**config.mk**
```make
export PLATFORM = asap7
export DESIGN_NAME = tx_frame_sequencer
export DESIGN_NICKNAME = d
export VERILOG_FILES = /design/src/rtl/tx_frame_sequencer_pkg.sv /design/src/rtl/tx_frame_sequencer_pad_calc.sv /design/src/rtl/tx_frame_sequencer.sv
export SDC_FILE = /design/constraint.sdc
export NUM_CORES = 1
export LEC_CHECK = 0
export ABC_AREA = 1
export BUFFER_PORTS_ARGS = -buffer_cell BUFx2_ASAP7_75t_R
export CAP_MARGIN = 30
export CORE_MARGIN = 0.5
export CORE_UTILIZATION = 50
export CORNER = BC
export DETAILED_ROUTE_END_ITERATION = 10
export PLACE_DENSITY = 0.7
export SYNTH_ARGS = -nofsm -noshare
export SYNTH_HDL_FRONTEND = slang
export SYNTH_SLANG_ARGS = --single-unit
```
**constraint.sdc**
```tcl
# times in ps, capacitances in fF
create_clock -name iClk -period 667 [get_ports iClk]
set_clock_uncertainty 15 [all_clocks]
set_input_delay 133.4 -clock iClk [delete_from_list [all_inputs] [get_ports iClk]]
set_output_delay 133.4 -clock iClk [all_outputs]
set_load 5 [all_outputs]
```
**src/rtl/tx_frame_sequencer_pkg.sv**
```systemverilog
// Shared definitions for the 802.11a TX frame sequencer: states, field codes,
// rate table and the SIGNAL field builder.
package tx_frame_sequencer_pkg;

    typedef enum logic [3:0] {
        ST_IDLE, ST_CALC, ST_PRE, ST_SIG, ST_SVC, ST_DATA, ST_TAIL, ST_PAD, ST_DONE
    } state_t;

    typedef enum logic [2:0] {
        FLD_PRE  = 3'd0,
        FLD_SIG  = 3'd1,
        FLD_SVC  = 3'd2,
        FLD_DATA = 3'd3,
        FLD_TAIL = 3'd4,
        FLD_PAD  = 3'd5
    } field_t;

    localparam int SIG_BITS  = 24;
    localparam int SVC_BITS  = 16;
    localparam int TAIL_BITS = 6;
    localparam int SIG_LEN_W = 12;

    // Data bits per OFDM symbol; 0 marks a code that is not a legal rate.
    function automatic logic [7:0] ndbps_of(input logic [3:0] rate);
        case (rate)
            4'b1101: return 8'd24;
            4'b1111: return 8'd36;
            4'b0101: return 8'd48;
            4'b0111: return 8'd72;
            4'b1001: return 8'd96;
            4'b1011: return 8'd144;
            4'b0001: return 8'd192;
            4'b0011: return 8'd216;
            default: return 8'd0;
        endcase
    endfunction

    function automatic logic rate_ok(input logic [3:0] rate);
        return ndbps_of(rate) != 8'd0;
    endfunction

    // SIGNAL word, MSB transmitted first: RATE[3..0], reserved, LENGTH LSB first,
    // even parity over the first 17 bits, six tail zeros.
    function automatic logic [SIG_BITS-1:0] signal_word(input logic [3:0] rate,
                                                        input logic [SIG_LEN_W-1:0] len);
        logic [16:0] head;
        head[16:12] = {rate, 1'b0};
        for (int i = 0; i < SIG_LEN_W; i++) head[11-i] = len[i];
        return {head, ^head, 6'b000000};
    endfunction

endpackage

```
**src/rtl/tx_frame_sequencer_pad_calc.sv**
```systemverilog
// Iterative subtract-divider: from rem = 8*L+22 derives the DATA symbol count
// and the number of PAD bits needed to fill the last symbol.
module tx_frame_sequencer_pad_calc #(
    parameter int CNT_W = 16
) (
    input  logic             iClk,
    input  logic             iRst,
    input  logic             start,
    input  logic             abort,
    input  logic [7:0]       ndbps,
    input  logic [CNT_W-1:0] rem_init,
    output logic             done,
    output logic [7:0]       n_pad,
    output logic [CNT_W-1:0] n_sym
);

    logic             busy;
    logic [CNT_W-1:0] rem_q;
    logic [CNT_W-1:0] quot_q;

    // NOTE: sequential state uses non-blocking assignments so every register
    // samples the pre-edge values of the others.
    always_ff @(posedge iClk or posedge iRst) begin
        if (iRst) begin
            busy   <= 1'b0;
            done   <= 1'b0;
            rem_q  <= '0;
            quot_q <= '0;
            n_pad  <= '0;
            n_sym  <= '0;
        end else begin
            done <= 1'b0;
            if (abort) begin
                busy <= 1'b0;
            end else if (start) begin
                busy   <= 1'b1;
                rem_q  <= rem_init;
                quot_q <= '0;
            end else if (busy) begin
                if (rem_q > CNT_W'(ndbps)) begin
                    rem_q  <= rem_q - CNT_W'(ndbps);
                    quot_q <= quot_q + 1'b1;
                end else begin
                    busy  <= 1'b0;
                    done  <= 1'b1;
                    n_pad <= ndbps - rem_q[7:0];
                    n_sym <= quot_q + 1'b1;
                end
            end
        end
    end

endmodule

```
**src/rtl/tx_frame_sequencer.sv**
```systemverilog
// Serialises one 802.11a PPDU (PRE, SIG, SVC, DATA, TAIL, PAD) with valid/ready
// handshakes on both the payload and the output side.
module tx_frame_sequencer
    import tx_frame_sequencer_pkg::*;
#(
    parameter int                 PRE_LEN     = 12,
    parameter logic [PRE_LEN-1:0] PRE_PATTERN = {PRE_LEN{1'b1}},
    parameter logic [6:0]         SEED        = 7'b1011101,
    parameter int                 LEN_W       = 12,
    parameter int                 CNT_W       = 16
) (
    input  logic             iClk,
    input  logic             iRst,
    input  logic             iStart,
    input  logic [3:0]       iRate,
    input  logic [LEN_W-1:0] iLength,
    input  logic             iAbort,
    input  logic             iData,
    input  logic             iDataValid,
    output logic             oDataReady,
    output logic             oBit,
    output logic             oBitValid,
    input  logic             iBitReady,
    output logic [2:0]       oField,
    output logic             oScrEn,
    output logic             oSeedLoad,
    output logic [6:0]       oSeed,
    output logic             oRateLoad,
    output logic [3:0]       oRate,
    output logic [CNT_W-1:0] oNSym,
    output logic             oBusy,
    output logic             oDone,
    output logic             oErr
);

    state_t                 state_q, state_d;
    logic [3:0]             rate_q;
    logic [SIG_LEN_W-1:0]   len_q, len_in;
    logic [SIG_BITS-1:0]    sig_sr;
    logic [PRE_LEN-1:0]     pre_sr;
    logic [CNT_W-1:0]       cnt_q, field_len;
    logic                   err_q, calc_start_q;
    logic                   len_wide, start_ok, bit_state, xfer, advance;
    logic                   div_done;
    logic [7:0]             n_pad;

    // Lengths wider than the 12-bit SIGNAL field cannot be encoded.
    if (LEN_W > SIG_LEN_W) begin : g_len_wide
        assign len_in   = iLength[SIG_LEN_W-1:0];
        assign len_wide = |iLength[LEN_W-1:SIG_LEN_W];
    end else begin : g_len_narrow
        assign len_in   = SIG_LEN_W'(iLength);
        assign len_wide = 1'b0;
    end

    assign start_ok  = rate_ok(iRate) && (len_in != '0) && !len_wide;
    assign bit_state = state_q inside {ST_PRE, ST_SIG, ST_SVC, ST_TAIL, ST_PAD};
    assign oBitValid = (state_q == ST_DATA) ? iDataValid : bit_state;
    assign xfer      = oBitValid & iBitReady;
    assign advance   = xfer && (cnt_q == CNT_W'(1));

    tx_frame_sequencer_pad_calc #(.CNT_W(CNT_W)) u_pad_calc (
        .iClk     (iClk),
        .iRst     (iRst),
        .start    (calc_start_q),
        .abort    (iAbort && (state_q != ST_IDLE)),
        .ndbps    (ndbps_of(rate_q)),
        .rem_init (CNT_W'({len_q, 3'b000}) + CNT_W'(22)),
        .done     (div_done),
        .n_pad    (n_pad),
        .n_sym    (oNSym)
    );

    always_ff @(posedge iClk or posedge iRst) begin
        if (iRst) state_q <= ST_IDLE;
        else      state_q <= state_d;
    end

    always_comb begin
        // NOTE: every signal written here gets a default first so no latch is inferred.
        state_d    = state_q;
        oBit       = 1'b0;
        oField     = FLD_PRE;
        oScrEn     = 1'b0;
        oDataReady = 1'b0;
        case (state_q)
            ST_IDLE: if (iStart && start_ok) state_d = ST_CALC;
            ST_CALC: if (div_done) state_d = ST_PRE;
            ST_PRE: begin
                oBit = pre_sr[PRE_LEN-1];
                if (advance) state_d = ST_SIG;
            end
            ST_SIG: begin
                oBit   = sig_sr[SIG_BITS-1];
                oField = FLD_SIG;
                if (advance) state_d = ST_SVC;
            end
            ST_SVC: begin
                oField = FLD_SVC;
                oScrEn = 1'b1;
                if (advance) state_d = ST_DATA;
            end
            ST_DATA: begin
                oBit       = iData;
                oField     = FLD_DATA;
                oScrEn     = 1'b1;
                oDataReady = iBitReady;
                if (advance) state_d = ST_TAIL;
            end
            ST_TAIL: begin
                oField = FLD_TAIL;
                if (advance) state_d = (n_pad == 8'd0) ? ST_DONE : ST_PAD;
            end
            ST_PAD: begin
                oField = FLD_PAD;
                oScrEn = 1'b1;
                if (advance) state_d = ST_DONE;
            end
            ST_DONE: state_d = ST_IDLE;
            default: state_d = ST_IDLE;
        endcase
        if (iAbort && (state_q != ST_IDLE)) state_d = ST_IDLE;
    end

    // Length of the field being entered; loaded into the bit counter on entry.
    always_comb begin
        case (state_d)
            ST_PRE:  field_len = CNT_W'(PRE_LEN);
            ST_SIG:  field_len = CNT_W'(SIG_BITS);
            ST_SVC:  field_len = CNT_W'(SVC_BITS);
            ST_DATA: field_len = CNT_W'({len_q, 3'b000});
            ST_TAIL: field_len = CNT_W'(TAIL_BITS);
            ST_PAD:  field_len = CNT_W'(n_pad);
            default: field_len = '0;
        endcase
    end

    always_ff @(posedge iClk or posedge iRst) begin
        if (iRst) begin
            rate_q       <= '0;
            len_q        <= '0;
            sig_sr       <= '0;
            pre_sr       <= '0;
            cnt_q        <= '0;
            err_q        <= 1'b0;
            calc_start_q <= 1'b0;
        end else begin
            err_q        <= (state_q == ST_IDLE) ? (iStart && !start_ok) : iAbort;
            calc_start_q <= (state_q == ST_IDLE) && iStart && start_ok;
            if ((state_q == ST_IDLE) && iStart) begin
                rate_q <= iRate;
                len_q  <= len_in;
                sig_sr <= signal_word(iRate, len_in);
            end
            if (state_d != state_q) cnt_q <= field_len;
            else if (xfer)          cnt_q <= cnt_q - 1'b1;
            if ((state_d == ST_PRE) && (state_q != ST_PRE))  pre_sr <= PRE_PATTERN;
            else if ((state_q == ST_PRE) && xfer)            pre_sr <= pre_sr << 1;
            if ((state_q == ST_SIG) && xfer) sig_sr <= sig_sr << 1;
        end
    end

    assign oSeed     = SEED;
    assign oSeedLoad = (state_q == ST_SIG) && advance;
    assign oRateLoad = (state_q == ST_CALC) && div_done;
    assign oRate     = rate_q;
    assign oBusy     = (state_q != ST_IDLE);
    assign oDone     = (state_q == ST_DONE) && !iAbort;
    assign oErr      = err_q;

endmodule
```
==> results of run 1 <==
flip-flops by register name, summed over array words and instances, names as in the netlist:
register and count:
state_q 4, u_pad_calc.rem_q 15, pre_sr 12, len_q 12, cnt_q 16, u_pad_calc.busy 1, u_pad_calc.quot_q 16, u_pad_calc.n_pad 7
oRate 4, oErr 1, u_pad_calc.done 1, sig_sr 18, calc_start_q 1, u_pad_calc.n_sym 16
per-layer routing:
metal	global-route usage [%]	share of wire [%]
M5	2.058	1.7
M4	2.437	8.0
M3	19.75	49
M7	0	0
M2	25.78	41
M6	0	0
placed cells by master, fill, tap and decap left out, types with 5 or more instances in the layout:
cell type / Yosys / final
AND2x2: 18 / 18
AND3x1: 48 / 48
AO21x1: 102 / 102
AO22x1: 12 / 12
AO32x1: 19 / 19
AOI21x1: 31 / 31
BUFx10: 0 / 16
BUFx2: 28 / 54
DFFASRHQNx1: 124 / 124
INVx1: 141 / 140
INVx3: 3 / 6
INVx5: 0 / 6
NAND2x1: 118 / 118
NAND2x2: 7 / 7
NAND3x1: 13 / 13
NOR2x1: 108 / 108
NOR2x2: 6 / 6
NOR3x1: 8 / 8
OA21x2: 12 / 12
OAI21x1: 48 / 48
OR2x2: 5 / 5
OR4x1: 5 / 5
TIEHIx1: 1 / 129
XNOR2x2: 5 / 5
XOR2x2: 51 / 51
kinds of logic (layout without fill, tap and decap cells):
| kind of cell | Yosys count | count (layout) | synth area share, % |
|---|---|---|---|
| simple gates | 342 | 342 | 26.36 |
| compound gates | 231 | 231 | 19.54 |
| buf+inv | 189 | 238 | 8.274 |
| flops | 124 | 124 | 38.00 |
| xor+xnor | 56 | 56 | 7.261 |
| fa+ha+maj | 3 | 3 | 0.4950 |
| other cells | 2 | 131 | 0.07072 |
layout make-up:
class	instances	area share [%]
Clock buffer	18	2.533
Clock inverter	14	1.835
Inverter	148	4.775
Multi-Input combinational cell	632	47.46
Sequential cell	124	33.61
Tap cell	116	2.419
Tie cell	131	4.097
Timing Repair Buffer	58	3.274
stage by stage:
step	cell area [µm²]	cells
2_1_floorplan	129.3	1076
3_3_place_gp	133.3	1207
3_5_place_dp	133.7	1209
4_1_cts	139.9	1241
5_1_grt	139.9	1241
6_report	139.9	1241
synthesized netlist by cell type (all sizes together) (8+ instances only):
library cell,count
AND2,19
AOI21,31
BUF,41
DFFASRHQN,124
AO22,12
INV,148
NAND2,125
NOR2,114
OAI21,48
NOR3,8
AND3,48
AO32,19
AO21,102
OA21,12
XOR2,51
NAND3,14
critical path: stages, from the launching register on:
cell         delay (ps)
DFFASRHQNx1          66
NAND2x1              28
INVx1                14
AND3x1               49
NAND2x2              54
INVx4                31
NAND2x1              17
AOI21x1              29
NAND2x1              20
AOI21x1              12
NAND3x1              80
NOR2x1               23
NOR2x1               14
OAI21x1               9
power groups by stage:
stage	combinational [µW]	sequential [µW]	clock, µW
after CTS	822	438	313
after floorplan	755	430	0
after detailed placement	821	443	0
after global placement	810	443	0
final	821	438	310
after global routing	860	444	323
worst paths after layout:
check | start | depth (start not counted) | to | slack [ps]
setup / recovery | state_q[3]$_DFF_PP0_ | 13 | cnt_q[8]$_DFFE_PP0P_ | 177
hold / removal | u_pad_calc.rem_q[13]$_DFFE_PP0P_ | 1 | u_pad_calc.rem_q[13]$_DFFE_PP0P_ | 24
setup reg to reg | state_q[3]$_DFF_PP0_ | 13 | cnt_q[8]$_DFFE_PP0P_ | 177
hold reg to reg | u_pad_calc.rem_q[13]$_DFFE_PP0P_ | 1 | u_pad_calc.rem_q[13]$_DFFE_PP0P_ | 24
max in group asynchronous | iRst | 3 | len_q[3]$_DFFE_PP0P_ | 467
min in group asynchronous | iRst | 2 | u_pad_calc.n_sym[8]$_DFFE_PP0P_ | 73
==> out/metrics.sh, run 1 <==
NUMBER_OF_VIAS_PER_CELL=6.736
WORSTSKEWPAIRLATENCY_PS=65
CRIT_TYPE='flip-flop to flip-flop'
FINAL_MAX_SLEW_VIOL_COUNT=0
DETAIL_ROUTE.DRC_VIOLATIONS=0
HIGHEST_CLOCK_RATE_MHz=2040
CP.ARRIVAL_PS=530
CP-END-KIND='flip-flop'
PROPORTION_OF_LAYOUT_CELLS_WITH_A_DRIVE_SUFFIX_ABOVE_1_PCT=18.22
PORT-BUFFER-COUNT=54
TIMING.FINAL.CRIT_PERIOD_PS=490.3
CTS_TREE='built'
CTSHTREEMAXLEVEL=4
POWER.DENSITY_nW_PER_UM2=11220
TRANSITION_TIME_AT_THE_PIN_WITH_THE_LEAST_SLEW_MARGIN_PS=187.1
FINAL_CORE_UTILIZATION_PCT=57.03
CORE.ROWCOUNT=58
FINALSETUPTNS_PS=0
SYNTH_LARGEST_TYPE_AREA_FRACTION_PCT=38.00
ROUTED-WL-M3_UM=1111
GRT_FIRST_PASS_WIRELENGTH_UM=3701
OUTCOME='finished clean'
IO_PINS=62
MULTI_INPUT_GATE_AREA_UM2=66.37
SLEW_HEADROOM_PCT=41.53
CELLLEAKAGEPOWER_uW=0.07448
SEQUENTIALPOWERSHARE_PCT=27.9
SHARE_COMB_OF_TOTAL_POWER_PCT=52.3
CTS_INSERTED_BUFFERS=17
REGISTER_AREA_UM2=47.01
CLKTRANSATPATHREGS_PS=13
CTS.SINK_COUNT=124
GRTUSAGETOTAL_PCT=10.15
FILL_CELLS=1353
YS_WARN_COUNT=1
DR.FIRST_ITER.DRC_COUNT=187
CTSLONGESTPATHBUFFERS=2
VIA_COUNT=8359
FINALWORSTSETUPSLACK_PS=176.7
GRT_SETUP_UNREPAIRED='false'
SYNTH.AVG_CELL_AREA_UM2=0.1306
WL_M4_UM=180
DIE-AREA_UM2=279.8
DP_HPWL_UM=1715
POWER.IR.VDD_WORST_mV=3.055
ANTENNA_DIODE_COUNT=0
TIMING.CRITICAL_PATH.FROM_TYPE='flip-flop'
M2_LENGTH_UM=931
SYNTHTOLAYOUTAREAGROWTH_PCT=13.06
POWER.SHARE.SWITCHING_PCT=45.21
ANT_NETS=0
DP_WORST_SETUP_SLACK_PS=188.1
POST-ROUTE-PERIOD-UTIL_PCT=73.50
POWER.SHARE.CLOCK_PCT=19.8
MAXCAPVIOLCOUNT=0
CTS-HOLD-FIX-BUFFERS=0
SETUP_VIOLATIONS=0
YOSYS_MOST_USED_DFF='DFFASRHQNx1'
NET-SWITCHING-POWER_uW=709.4
POST_SYNTH_INST_COUNT=947
SYNTH-SEQ-AREA-SHARE_PCT=38.00
SYNTHESIS.AREA_UM2=123.7
CP_DATA_REQUIRED_TIME_PS=707
CTS_REPAIR_RESIZE_COUNT=0
DESIGN.CORE.AREA_UM2=245.2
DIE_HEIGHT_UM=16.73
MIN_PATH_TYPE='flip-flop to flip-flop'
GPL.FINAL_WEIGHTED_CONGESTION=0.5958
REPORT.POWER.TOTAL_uW=1569
MAXIMUM_FANOUT_ALONG_THE_WORST_PATH=22
FIRST_GLOBAL_VIAS=7642
MAXIMUM_NUMBER_OF_PINS_ON_ONE_NET_BEFORE_GLOBAL_ROUTE_REPAIR=50
POSTCTSSETUPREPAIRBUFS=0
SYNTH_CELL_TYPES=37
CLK_ROOT_BUFFER_CELL='BUFx4'
FLOORPLAN.DIE.WIDTH_UM=16.73
FIRST_PASS_ITERS=4
ASYNC_FLOP_SHARE_PCT=100.0
ROUTEDWLPERCELL_UM=1.823
SYNTH_TOP_AREA_CELL='DFFASRHQNx1'
HOLD_VIOL=0
INITIAL_UTILIZATION_PCT=50.44
INTERNAL-POWER_uW=859.7
FINALHOLDWORSTSLACK_PS=24.35
NETS=1138
SYNTH.TOP_CELLS.BY_AREA='DFFASRHQNx1 38%, NAND2x1 8.3%, NOR2x1 7.6%'
FLOPS_LATCHES_SYNTH=124
FINALWIRELENGTH_UM=2262
GRT_REMAINING_OVERFLOW=0
Power figures use the tool's default switching activity.
==> run 2, diff against run 1 <==
--- a/config.mk
+++ b/config.mk
@@ -5,7 +5,7 @@
 export SDC_FILE = /design/constraint.sdc
 export NUM_CORES = 1
 export LEC_CHECK = 0
-export ABC_AREA = 1
+export ABC_AREA = 0
 export BUFFER_PORTS_ARGS = -buffer_cell BUFx2_ASAP7_75t_R
 export CAP_MARGIN = 30
 export CORE_MARGIN = 0.5
==> constraint.sdc (replaced) <==
# times in ps, capacitances in fF
create_clock -name iClk -period 470 [get_ports iClk]
set_clock_uncertainty 15 [all_clocks]
set_input_delay 94 -clock iClk [delete_from_list [all_inputs] [get_ports iClk]]
set_output_delay 94 -clock iClk [all_outputs]
set_load 5 [all_outputs]
==> run 2 against run 1 <==
Effect of this change:
- design area down 4.6%
- highest routed layer unchanged
- area after synthesis down 4.1%
- synthesized cell count down 10%
- sequential share of layout area up 1.6 points
- wire length down 1.6%
- non-clock buffer count up 8
- register-to-register slack worse by 98 ps
- first-iteration DRC count up 14%
- total power up 75%
- critical path depth down 8
- sequential power up 84%
- combinational power up 81%
==> out/metrics.sh, run 2 <==
PROPORTION_OF_LAYOUT_CELLS_WITH_A_DRIVE_SUFFIX_ABOVE_1_PCT=26.35  # was 18.22%
TIMING.FINAL.CRIT_PERIOD_PS=406.1
PORT-BUFFER-COUNT=54  # unchanged
GPL.FINAL_WEIGHTED_CONGESTION=0.5565  # was 0.5958
POWER.DENSITY_nW_PER_UM2=20540  # was 11220 nW/µm²
IO_PINS=62  # unchanged
DETAIL_ROUTE.DRC_VIOLATIONS=0  # unchanged
FIRST_PASS_ITERS=4  # unchanged
ASYNC_FLOP_SHARE_PCT=100.0  # unchanged
CP_NUM_BUF_INV=2  # unchanged
SYNTH-SEQ-AREA-SHARE_PCT=39.65  # was 38.00%
CP.ARRIVAL_PS=297  # was 530 ps
M2_LENGTH_UM=927  # was 931 µm
CLKTRANSATPATHREGS_PS=11  # was 13 ps
SYNTHTOLAYOUTAREAGROWTH_PCT=12.51  # was 13.06%
HOLD_VIOL=0  # unchanged
INITIAL_UTILIZATION_PCT=51.13  # was 50.44%
ROUTEDWLPERCELL_UM=1.965  # was 1.823 µm
MOSTFREQUENTLAYOUTCELL='TIEHIx1'  # was INVx1
YOSYS.CELL_COUNT.TOP_TYPE='DFFASRHQNx1'  # was INVx1
DP_WORST_SETUP_SLACK_PS=72.42  # was 188.1 ps
DIE-AREA_UM2=268.9  # was 279.8 µm²
POSTCTSSETUPREPAIRBUFS=0  # unchanged
SYNTH_TOP_AREA_CELL='DFFASRHQNx1'  # unchanged
CTS_INSERTED_BUFFERS=17  # unchanged
NUMBER_OF_VIAS_PER_CELL=7.300  # was 6.736
MAX_STAGE_DELAY_PS=70  # was 80 ps
MIN_PATH_TYPE='flip-flop to flip-flop'  # unchanged
WORSTSETUPSTARTPOINT='state_q[1]$_DFF_PP0_'  # was state_q[3]$_DFF_PP0_
TIMING.CRITICAL_PATH.FROM_TYPE='flip-flop'  # unchanged
DIE_HEIGHT_UM=16.40  # was 16.73 µm
CP_DATA_REQUIRED_TIME_PS=361  # was 707 ps
CORE.ROWCOUNT=56  # was 58
CELLLEAKAGEPOWER_uW=0.07060  # was 0.07448 µW
FINALSETUPTNS_PS=0  # unchanged
FILL_CELLS=1242  # was 1353
R2R-START='oRate[1]$_DFFE_PP0P_'  # was state_q[3]$_DFF_PP0_
FINAL_MAX_SLEW_VIOL_COUNT=0  # unchanged
DR.FIRST_ITER.DRC_COUNT=213  # was 187
ROUTED-WL-M3_UM=1081  # was 1111 µm
CTS_REPAIR_RESIZE_COUNT=0  # unchanged
FLOPS_LATCHES_SYNTH=124  # unchanged
CLK_ROOT_BUFFER_CELL='BUFx4'  # unchanged
FLIP_FLOP_COUNT_OF_THE_LARGEST_REGISTER_ALL_COPIES_AND_WORDS_ADDED=18  # unchanged
FINALWIRELENGTH_UM=2226  # was 2262 µm
ANT_NETS=0  # unchanged
SYNTH_CELL_TYPES=47  # was 37
ANTENNA_DIODE_COUNT=0  # unchanged
SYNTH.CELLS.MOST_FREQUENT='124 x DFFASRHQNx1, 98 x AO21x1, 88 x INVx1'  # was 141 x INVx1, 124 x DFFASRHQNx1, 118 x NAND2x1
POST_SYNTH_INST_COUNT=852  # was 947
NETS=1034  # was 1138
VIA_COUNT=8271  # was 8359
GRT_FIRST_PASS_WIRELENGTH_UM=3621  # was 3701 µm
SYNTH.AVG_CELL_AREA_UM2=0.1392  # was 0.1306 µm²
CPMAXSTAGEDELAYCELL='DFFASRHQNx1'  # was NAND3x1
DESIGN.CORE.AREA_UM2=231.9  # was 245.2 µm²
GRTUSAGETOTAL_PCT=10.39  # was 10.15%
YS_WARN_COUNT=1  # unchanged
CTS_TREE='built'  # unchanged
DP_HPWL_UM=1632  # was 1715 µm
TRANSITION_TIME_AT_THE_PIN_WITH_THE_LEAST_SLEW_MARGIN_PS=157.8  # was 187.1 ps
WORSTREGTOREGCELLS=11  # was 13
CTSLONGESTPATHBUFFERS=2  # unchanged
YOSYS_MOST_USED_DFF='DFFASRHQNx1'  # unchanged
OUTCOME='finished clean'  # unchanged
MULTI_INPUT_GATE_AREA_UM2=63.01  # was 66.37 µm²
SYNTH.TOP_CELLS.BY_AREA='DFFASRHQNx1 40%, AO21x1 7.2%, XNOR2x2 5.8%'  # was DFFASRHQNx1 38%, NAND2x1 8.3%, NOR2x1 7.6%
CP.DEPTH=5  # was 13
WL_M4_UM=191  # was 180 µm
FLOORPLAN.DIE.WIDTH_UM=16.40  # was 16.73 µm
GRT_SETUP_UNREPAIRED='false'  # unchanged
CTSHTREEMAXLEVEL=4  # unchanged
GRT_REMAINING_OVERFLOW=0  # unchanged
SYNTH_LARGEST_TYPE_AREA_FRACTION_PCT=39.65  # was 38.00%
LAYOUT.CELLS.MOST_COMMON_LIST='129 x TIEHIx1, 124 x DFFASRHQNx1, 98 x AO21x1, 87 x INVx1, 63 x NAND2x1'  # was 140 x INVx1, 129 x TIEHIx1, 124 x DFFASRHQNx1, 118 x NAND2x1, 108 x NOR2x1
CRITICAL-PATH-TOP-DELAY-FAMILY='flip-flops'  # was simple AND/OR/NAND/NOR gates
REGISTER_AREA_UM2=47.01  # unchanged
CTS.SINK_COUNT=124  # unchanged
POST-ROUTE-PERIOD-UTIL_PCT=86.40
CTS-HOLD-FIX-BUFFERS=0  # unchanged
SYNTHESIS.AREA_UM2=118.6  # was 123.7 µm²
FINALWORSTSETUPSLACK_PS=63.94  # was 176.7 ps
MAXIMUM_FANOUT_ALONG_THE_WORST_PATH=14  # was 22
TIMING.CRITICAL_PATH.CELLS='INVx1, NAND2x1, NOR2x1, AO32x1, BUFx2'  # was NAND2x1, INVx1, AND3x1, NAND2x2, INVx4, NAND2x1, AOI21x1, NAND2x1, AOI21x1, NAND3x1, NOR2x1, NOR2x1, OAI21x1
CP-END-KIND='output pin'  # was flip-flop
REGISTER_WITH_THE_MOST_FLIP_FLOPS='sig_sr'  # unchanged
MAXIMUM_NUMBER_OF_PINS_ON_ONE_NET_BEFORE_GLOBAL_ROUTE_REPAIR=59  # was 50
SETUP_VIOLATIONS=0  # unchanged
WORSTHOLDSTART='sig_sr[20]$_DFFE_PP0P_'  # was u_pad_calc.rem_q[13]$_DFFE_PP0P_
SLEW_HEADROOM_PCT=50.69  # was 41.53%
HIGHEST_CLOCK_RATE_MHz=2463
WORSTSKEWPAIRLATENCY_PS=62  # was 65 ps
CRIT_TYPE='flip-flop to output pin'  # was flip-flop to flip-flop
POWER.IR.VDD_WORST_mV=5.401  # was 3.055 mV
WORST_HOLD_PATH.NUM_CELLS=1  # unchanged
MAXCAPVIOLCOUNT=0  # unchanged
FIRST_GLOBAL_VIAS=7331  # was 7642
run 2: cell count changes after synthesis, sizes merged, moves of 14 or more:
cell    before  now
NOR2       114   25
NAND2      125   63
INV        148   89
XOR2        51    8
XNOR2        5   44
OR3          0   36
OAI21       48   16
AOI211       0   24
OA21        12   33
AND2        19   37
BUF         41   58
NAND3       14    0
run 2: power breakdown:
part	switching (µW)	leakage, µW	internal (µW)
Combinational	767	0.0516	725
Sequential	207	0.0143	597
Clock	182	0.00470	262
run 2: through the flow:
step                cells  hold slack, ps  total power [µW]  util, %  cell area, µm²
floorplan             981           21.88              2162        -           124.2
global placement     1100           23.38              2290    55.16           127.9
detailed placement   1101           23.43              2299    55.30           128.2
CTS                  1133           22.37              2743    57.53           133.4
global route         1133           22.79              2834    57.53           133.4
finish               1133           21.85              2740    57.53           133.4
run 2: worst register-to-register path, stage by stage, from the launching register on:
cell and delay (ps):
DFFASRHQNx1 65, INVx1 39, OR3x1 31, AO21x1 21, FAx1 29, INVx1 16, AOI21x1 13, OA31x2 29
OA21x2 21, INVx1 34, OA211x2 53, OAI22x1 11
run 2: path summary, 6_finish.rpt:
check,end,slack (ps)
setup / recovery,oBit,64
hold / removal,sig_sr[21]$_DFFE_PP0P_,22
setup reg to reg,u_pad_calc.rem_q[12]$_DFFE_PP0P_,79
hold reg to reg,sig_sr[21]$_DFFE_PP0P_,22
max in group asynchronous,len_q[4]$_DFFE_PP0P_,339
min in group asynchronous,u_pad_calc.n_sym[10]$_DFFE_PP0P_,28
run 2: layer usage:
metal  global-route usage [%]  vias to the layer above  share of wire [%]
M1                          -                     3122                  -
M2                      27.32                     4661                 42
M3                      19.86                      453                 49
M4                      2.379                       35                8.6
M5                      1.621                        0                1.1
M6                          0                        0                  0
M7                          0                        -                  0
run 2: kinds of logic after synthesis:
logic type | after synthesis | share of synthesized area (%)
AO/OA/AOI/OAI | 253 | 24.19
AND/OR/NAND/NOR | 267 | 20.95
flip-flops | 124 | 39.65
adder cells (fa/ha/maj) | 7 | 0.9592
other | 2 | 0.07378
buffers and inverters | 147 | 7.132
XOR/XNOR | 52 | 7.046
run 2: cell type report:
class	instances	share of cell area, %
Multi-Input combinational cell	579	47.24
Sequential cell	124	35.24
Tie cell	131	4.296
Timing Repair Buffer	66	3.957
Clock buffer	21	3.137
Inverter	89	2.951
Tap cell	112	2.448
Clock inverter	11	0.7323
==> run 3, diff against run 2 <==
--- a/config.mk
+++ b/config.mk
@@ -6,13 +6,13 @@
 export NUM_CORES = 1
 export LEC_CHECK = 0
 export ABC_AREA = 0
-export BUFFER_PORTS_ARGS = -buffer_cell BUFx2_ASAP7_75t_R
 export CAP_MARGIN = 30
 export CORE_MARGIN = 0.5
 export CORE_UTILIZATION = 50
 export CORNER = BC
 export DETAILED_ROUTE_END_ITERATION = 10
-export PLACE_DENSITY = 0.7
+export DONT_BUFFER_PORTS = 1
+export PLACE_DENSITY = 0.68
 export SYNTH_ARGS = -nofsm -noshare
 export SYNTH_HDL_FRONTEND = slang
 export SYNTH_SLANG_ARGS = --single-unit
==> run 3 against run 2 <==
Effect of this change:
- first-iteration DRC count increased by 22%
- via count down 1.3%
- worst hold slack got worse by 8.1 ps
- maximum frequency increased by 1.7%
- combinational power down 4%
- total power decreased by 1.3%
- critical path type unchanged
- critical endpoint unchanged
- largest power group unchanged
- highest routed layer unchanged
==> out/metrics.sh, run 3 (synthesis results as in run 2) <==
GRTUSAGETOTAL_PCT=10.53  # was 10.39%
MAXIMUM_FANOUT_ALONG_THE_WORST_PATH=14  # unchanged
CTS.SINK_COUNT=124  # unchanged
VIA_COUNT=8161  # was 8271
PLACED_CELLS=1046  # was 1101
CPMAXSTAGEDELAYCELL='DFFASRHQNx1'  # unchanged
CTS_REPAIR_RESIZE_COUNT=0  # unchanged
POSTCTSSETUPREPAIRBUFS=0  # unchanged
FLIP_FLOP_COUNT_OF_THE_LARGEST_REGISTER_ALL_COPIES_AND_WORDS_ADDED=18  # unchanged
CORE.ROWCOUNT=56  # unchanged
DIE_HEIGHT_UM=16.40  # unchanged
LAYOUT.CELLS.MOST_COMMON_LIST='129 x TIEHIx1, 124 x DFFASRHQNx1, 98 x AO21x1, 87 x INVx1, 63 x NAND2x1'  # unchanged
TIMING.CRITICAL_PATH.FROM_TYPE='flip-flop'  # unchanged
PROPORTION_OF_LAYOUT_CELLS_WITH_A_DRIVE_SUFFIX_ABOVE_1_PCT=22.15  # was 26.35%
ROUTED-WL-M3_UM=1102  # was 1081 µm
HIGHEST_CLOCK_RATE_MHz=2504  # was 2463 MHz
TIMING.FINAL.CRIT_PERIOD_PS=399.4  # was 406.1 ps
FLOORPLAN.DIE.WIDTH_UM=16.40  # unchanged
POWER.IR.VDD_WORST_mV=5.990  # was 5.401 mV
DIE-AREA_UM2=268.9  # unchanged
MOSTFREQUENTLAYOUTCELL='TIEHIx1'  # unchanged
PORT-BUFFER-COUNT=0  # was 54
SLEW_HEADROOM_PCT=48.23  # was 50.69%
SETUP_VIOLATIONS=0  # unchanged
ANT_NETS=0  # unchanged
WORSTSKEWPAIRLATENCY_PS=63  # was 62 ps
FILL_CELLS=1245  # was 1242
MAXCAPVIOLCOUNT=0  # unchanged
POWER.DENSITY_nW_PER_UM2=20810  # was 20540 nW/µm²
POST-ROUTE-PERIOD-UTIL_PCT=84.99  # was 86.40%
FINAL_MAX_SLEW_VIOL_COUNT=0  # unchanged
MAX_STAGE_DELAY_PS=70  # about the same
TRANSITION_TIME_AT_THE_PIN_WITH_THE_LEAST_SLEW_MARGIN_PS=165.7  # was 157.8 ps
GPL.FINAL_WEIGHTED_CONGESTION=0.5636  # was 0.5565
WL_M4_UM=224  # was 191 µm
CP.ARRIVAL_PS=290  # was 297 ps
NUMBER_OF_VIAS_PER_CELL=7.571  # was 7.300
CTS_TREE='built'  # unchanged
GRT_REMAINING_OVERFLOW=0  # unchanged
FINALWIRELENGTH_UM=2275  # was 2226 µm
CP-END-KIND='output pin'  # unchanged
IO_PINS=62  # unchanged
CRITICAL-PATH-TOP-DELAY-FAMILY='flip-flops'  # unchanged
CP_NUM_BUF_INV=1  # was 2
DETAIL_ROUTE.DRC_VIOLATIONS=0  # unchanged
CTS-HOLD-FIX-BUFFERS=0  # unchanged
FINALSETUPTNS_PS=0  # unchanged
NETS=979  # was 1034
SYNTHTOLAYOUTAREAGROWTH_PCT=9.530  # was 12.51%
CELLLEAKAGEPOWER_uW=0.06792  # was 0.07060 µW
GRT_SETUP_UNREPAIRED='false'  # unchanged
REGISTER_WITH_THE_MOST_FLIP_FLOPS='sig_sr'  # unchanged
CTS_INSERTED_BUFFERS=17  # unchanged
FIRST_PASS_ITERS=4  # unchanged
CTSHTREEMAXLEVEL=4  # unchanged
INSTANCES_NO_FILL=1078  # was 1133
MAXIMUM_NUMBER_OF_PINS_ON_ONE_NET_BEFORE_GLOBAL_ROUTE_REPAIR=60  # was 59
GRT_FIRST_PASS_WIRELENGTH_UM=3620  # was 3621 µm
CP_DATA_REQUIRED_TIME_PS=361  # about the same
M2_LENGTH_UM=910  # was 927 µm
DESIGN.CORE.AREA_UM2=231.9  # unchanged
ANTENNA_DIODE_COUNT=0  # unchanged
CRIT_TYPE='flip-flop to output pin'  # unchanged
CLK_ROOT_BUFFER_CELL='BUFx4'  # unchanged
CTSLONGESTPATHBUFFERS=2  # unchanged
TIMING.CRITICAL_PATH.CELLS='INVx1, NAND2x1, NOR2x1, AO32x1'  # was INVx1, NAND2x1, NOR2x1, AO32x1, BUFx2
INITIAL_UTILIZATION_PCT=51.13  # unchanged
ROUTEDWLPERCELL_UM=2.110  # was 1.965 µm
CLKTRANSATPATHREGS_PS=12  # was 11 ps
OUTCOME='finished clean'  # unchanged
DR.FIRST_ITER.DRC_COUNT=260  # was 213
FIRST_GLOBAL_VIAS=7070  # was 7331
MIN_PATH_TYPE='input pin to async pin'  # was flip-flop to flip-flop
HOLD_VIOL=0  # unchanged
DP_HPWL_UM=1637  # was 1632 µm
==> run 3: layout make-up <==
cell class / instances / area, µm² / area share (%)
Inverter: 89 / 3.937 / 3.031
Tie cell: 131 / 5.730 / 4.412
Sequential cell: 124 / 47.01 / 36.20
Clock buffer: 22 / 4.359 / 3.357
Multi-Input combinational cell: 579 / 63.01 / 48.52
Timing Repair Buffer: 11 / 1.196 / 0.9206
Clock inverter: 10 / 1.356 / 1.044
Tap cell: 112 / 3.266 / 2.515
==> run 3: metrics by stage <==
step | total power (µW) | utilization [%] | worst slack, ps | hold WS, ps | instance area [µm²]
after global placement | 2242 | 53.40 | 89.94 | 23.01 | 123.8
after CTS | 2706 | 56.00 | 70.44 | 15.86 | 129.9
after detailed placement | 2248 | 53.54 | 84.85 | 23.21 | 124.1
final | 2703 | 56.00 | 70.57 | 13.76 | 129.9
after global routing | 2796 | 56.00 | 59.58 | 12.07 | 129.9
after floorplan | 2162 | - | 130.7 | 21.88 | 124.2
==> run 3: routing by layer <==
layer  vias up  global-route usage, %  share of wire (%)
M5           0                  1.927                1.7
M6           0                      0                  0
M7           -                      0                  0
M4          44                  2.778                9.8
M1        3011                      -                  -
M3         489                  19.86                 48
M2        4617                  27.36                 40
==> run 3: worst register-to-register path, stage delays in order (launching register included) <==
cell and delay (ps):
DFFASRHQNx1 70, INVx1 39, OR3x1 34, AND3x1 34
AND3x1 24, OR3x1 32, AO21x1 52, NAND2x1 56
AO21x1 21
==> run 3: power by group <==
group	switching, µW	total [µW]	internal, µW
Clock	186	458	272
Combinational	744	1430	689
Sequential	215	811	597
Total	1150	2700	1560
==> run 3: path summary, 6_finish.rpt <==
| path | endpoint | slack [ps] | cells after the start | from |
|---|---|---|---|---|
| min | u_pad_calc.quot_q[13]$_DFFE_PP0P_ | 14 | 1 | iRst |
| min reg2reg | sig_sr[19]$_DFFE_PP0P_ | 22 | 1 | sig_sr[18]$_DFFE_PP0P_ |
| max | oBit | 71 | 4 | state_q[1]$_DFF_PP0_ |
| min in group iClk | oRate[2]$_DFFE_PP0P_ | 19 | 1 | iRate[2] |
| max in group asynchronous | sig_sr[9]$_DFFE_PP0P_ | 363 | 2 | iRst |
| max reg2reg | cnt_q[1]$_DFFE_PP0P_ | 78 | 8 | state_q[1]$_DFF_PP0_ |
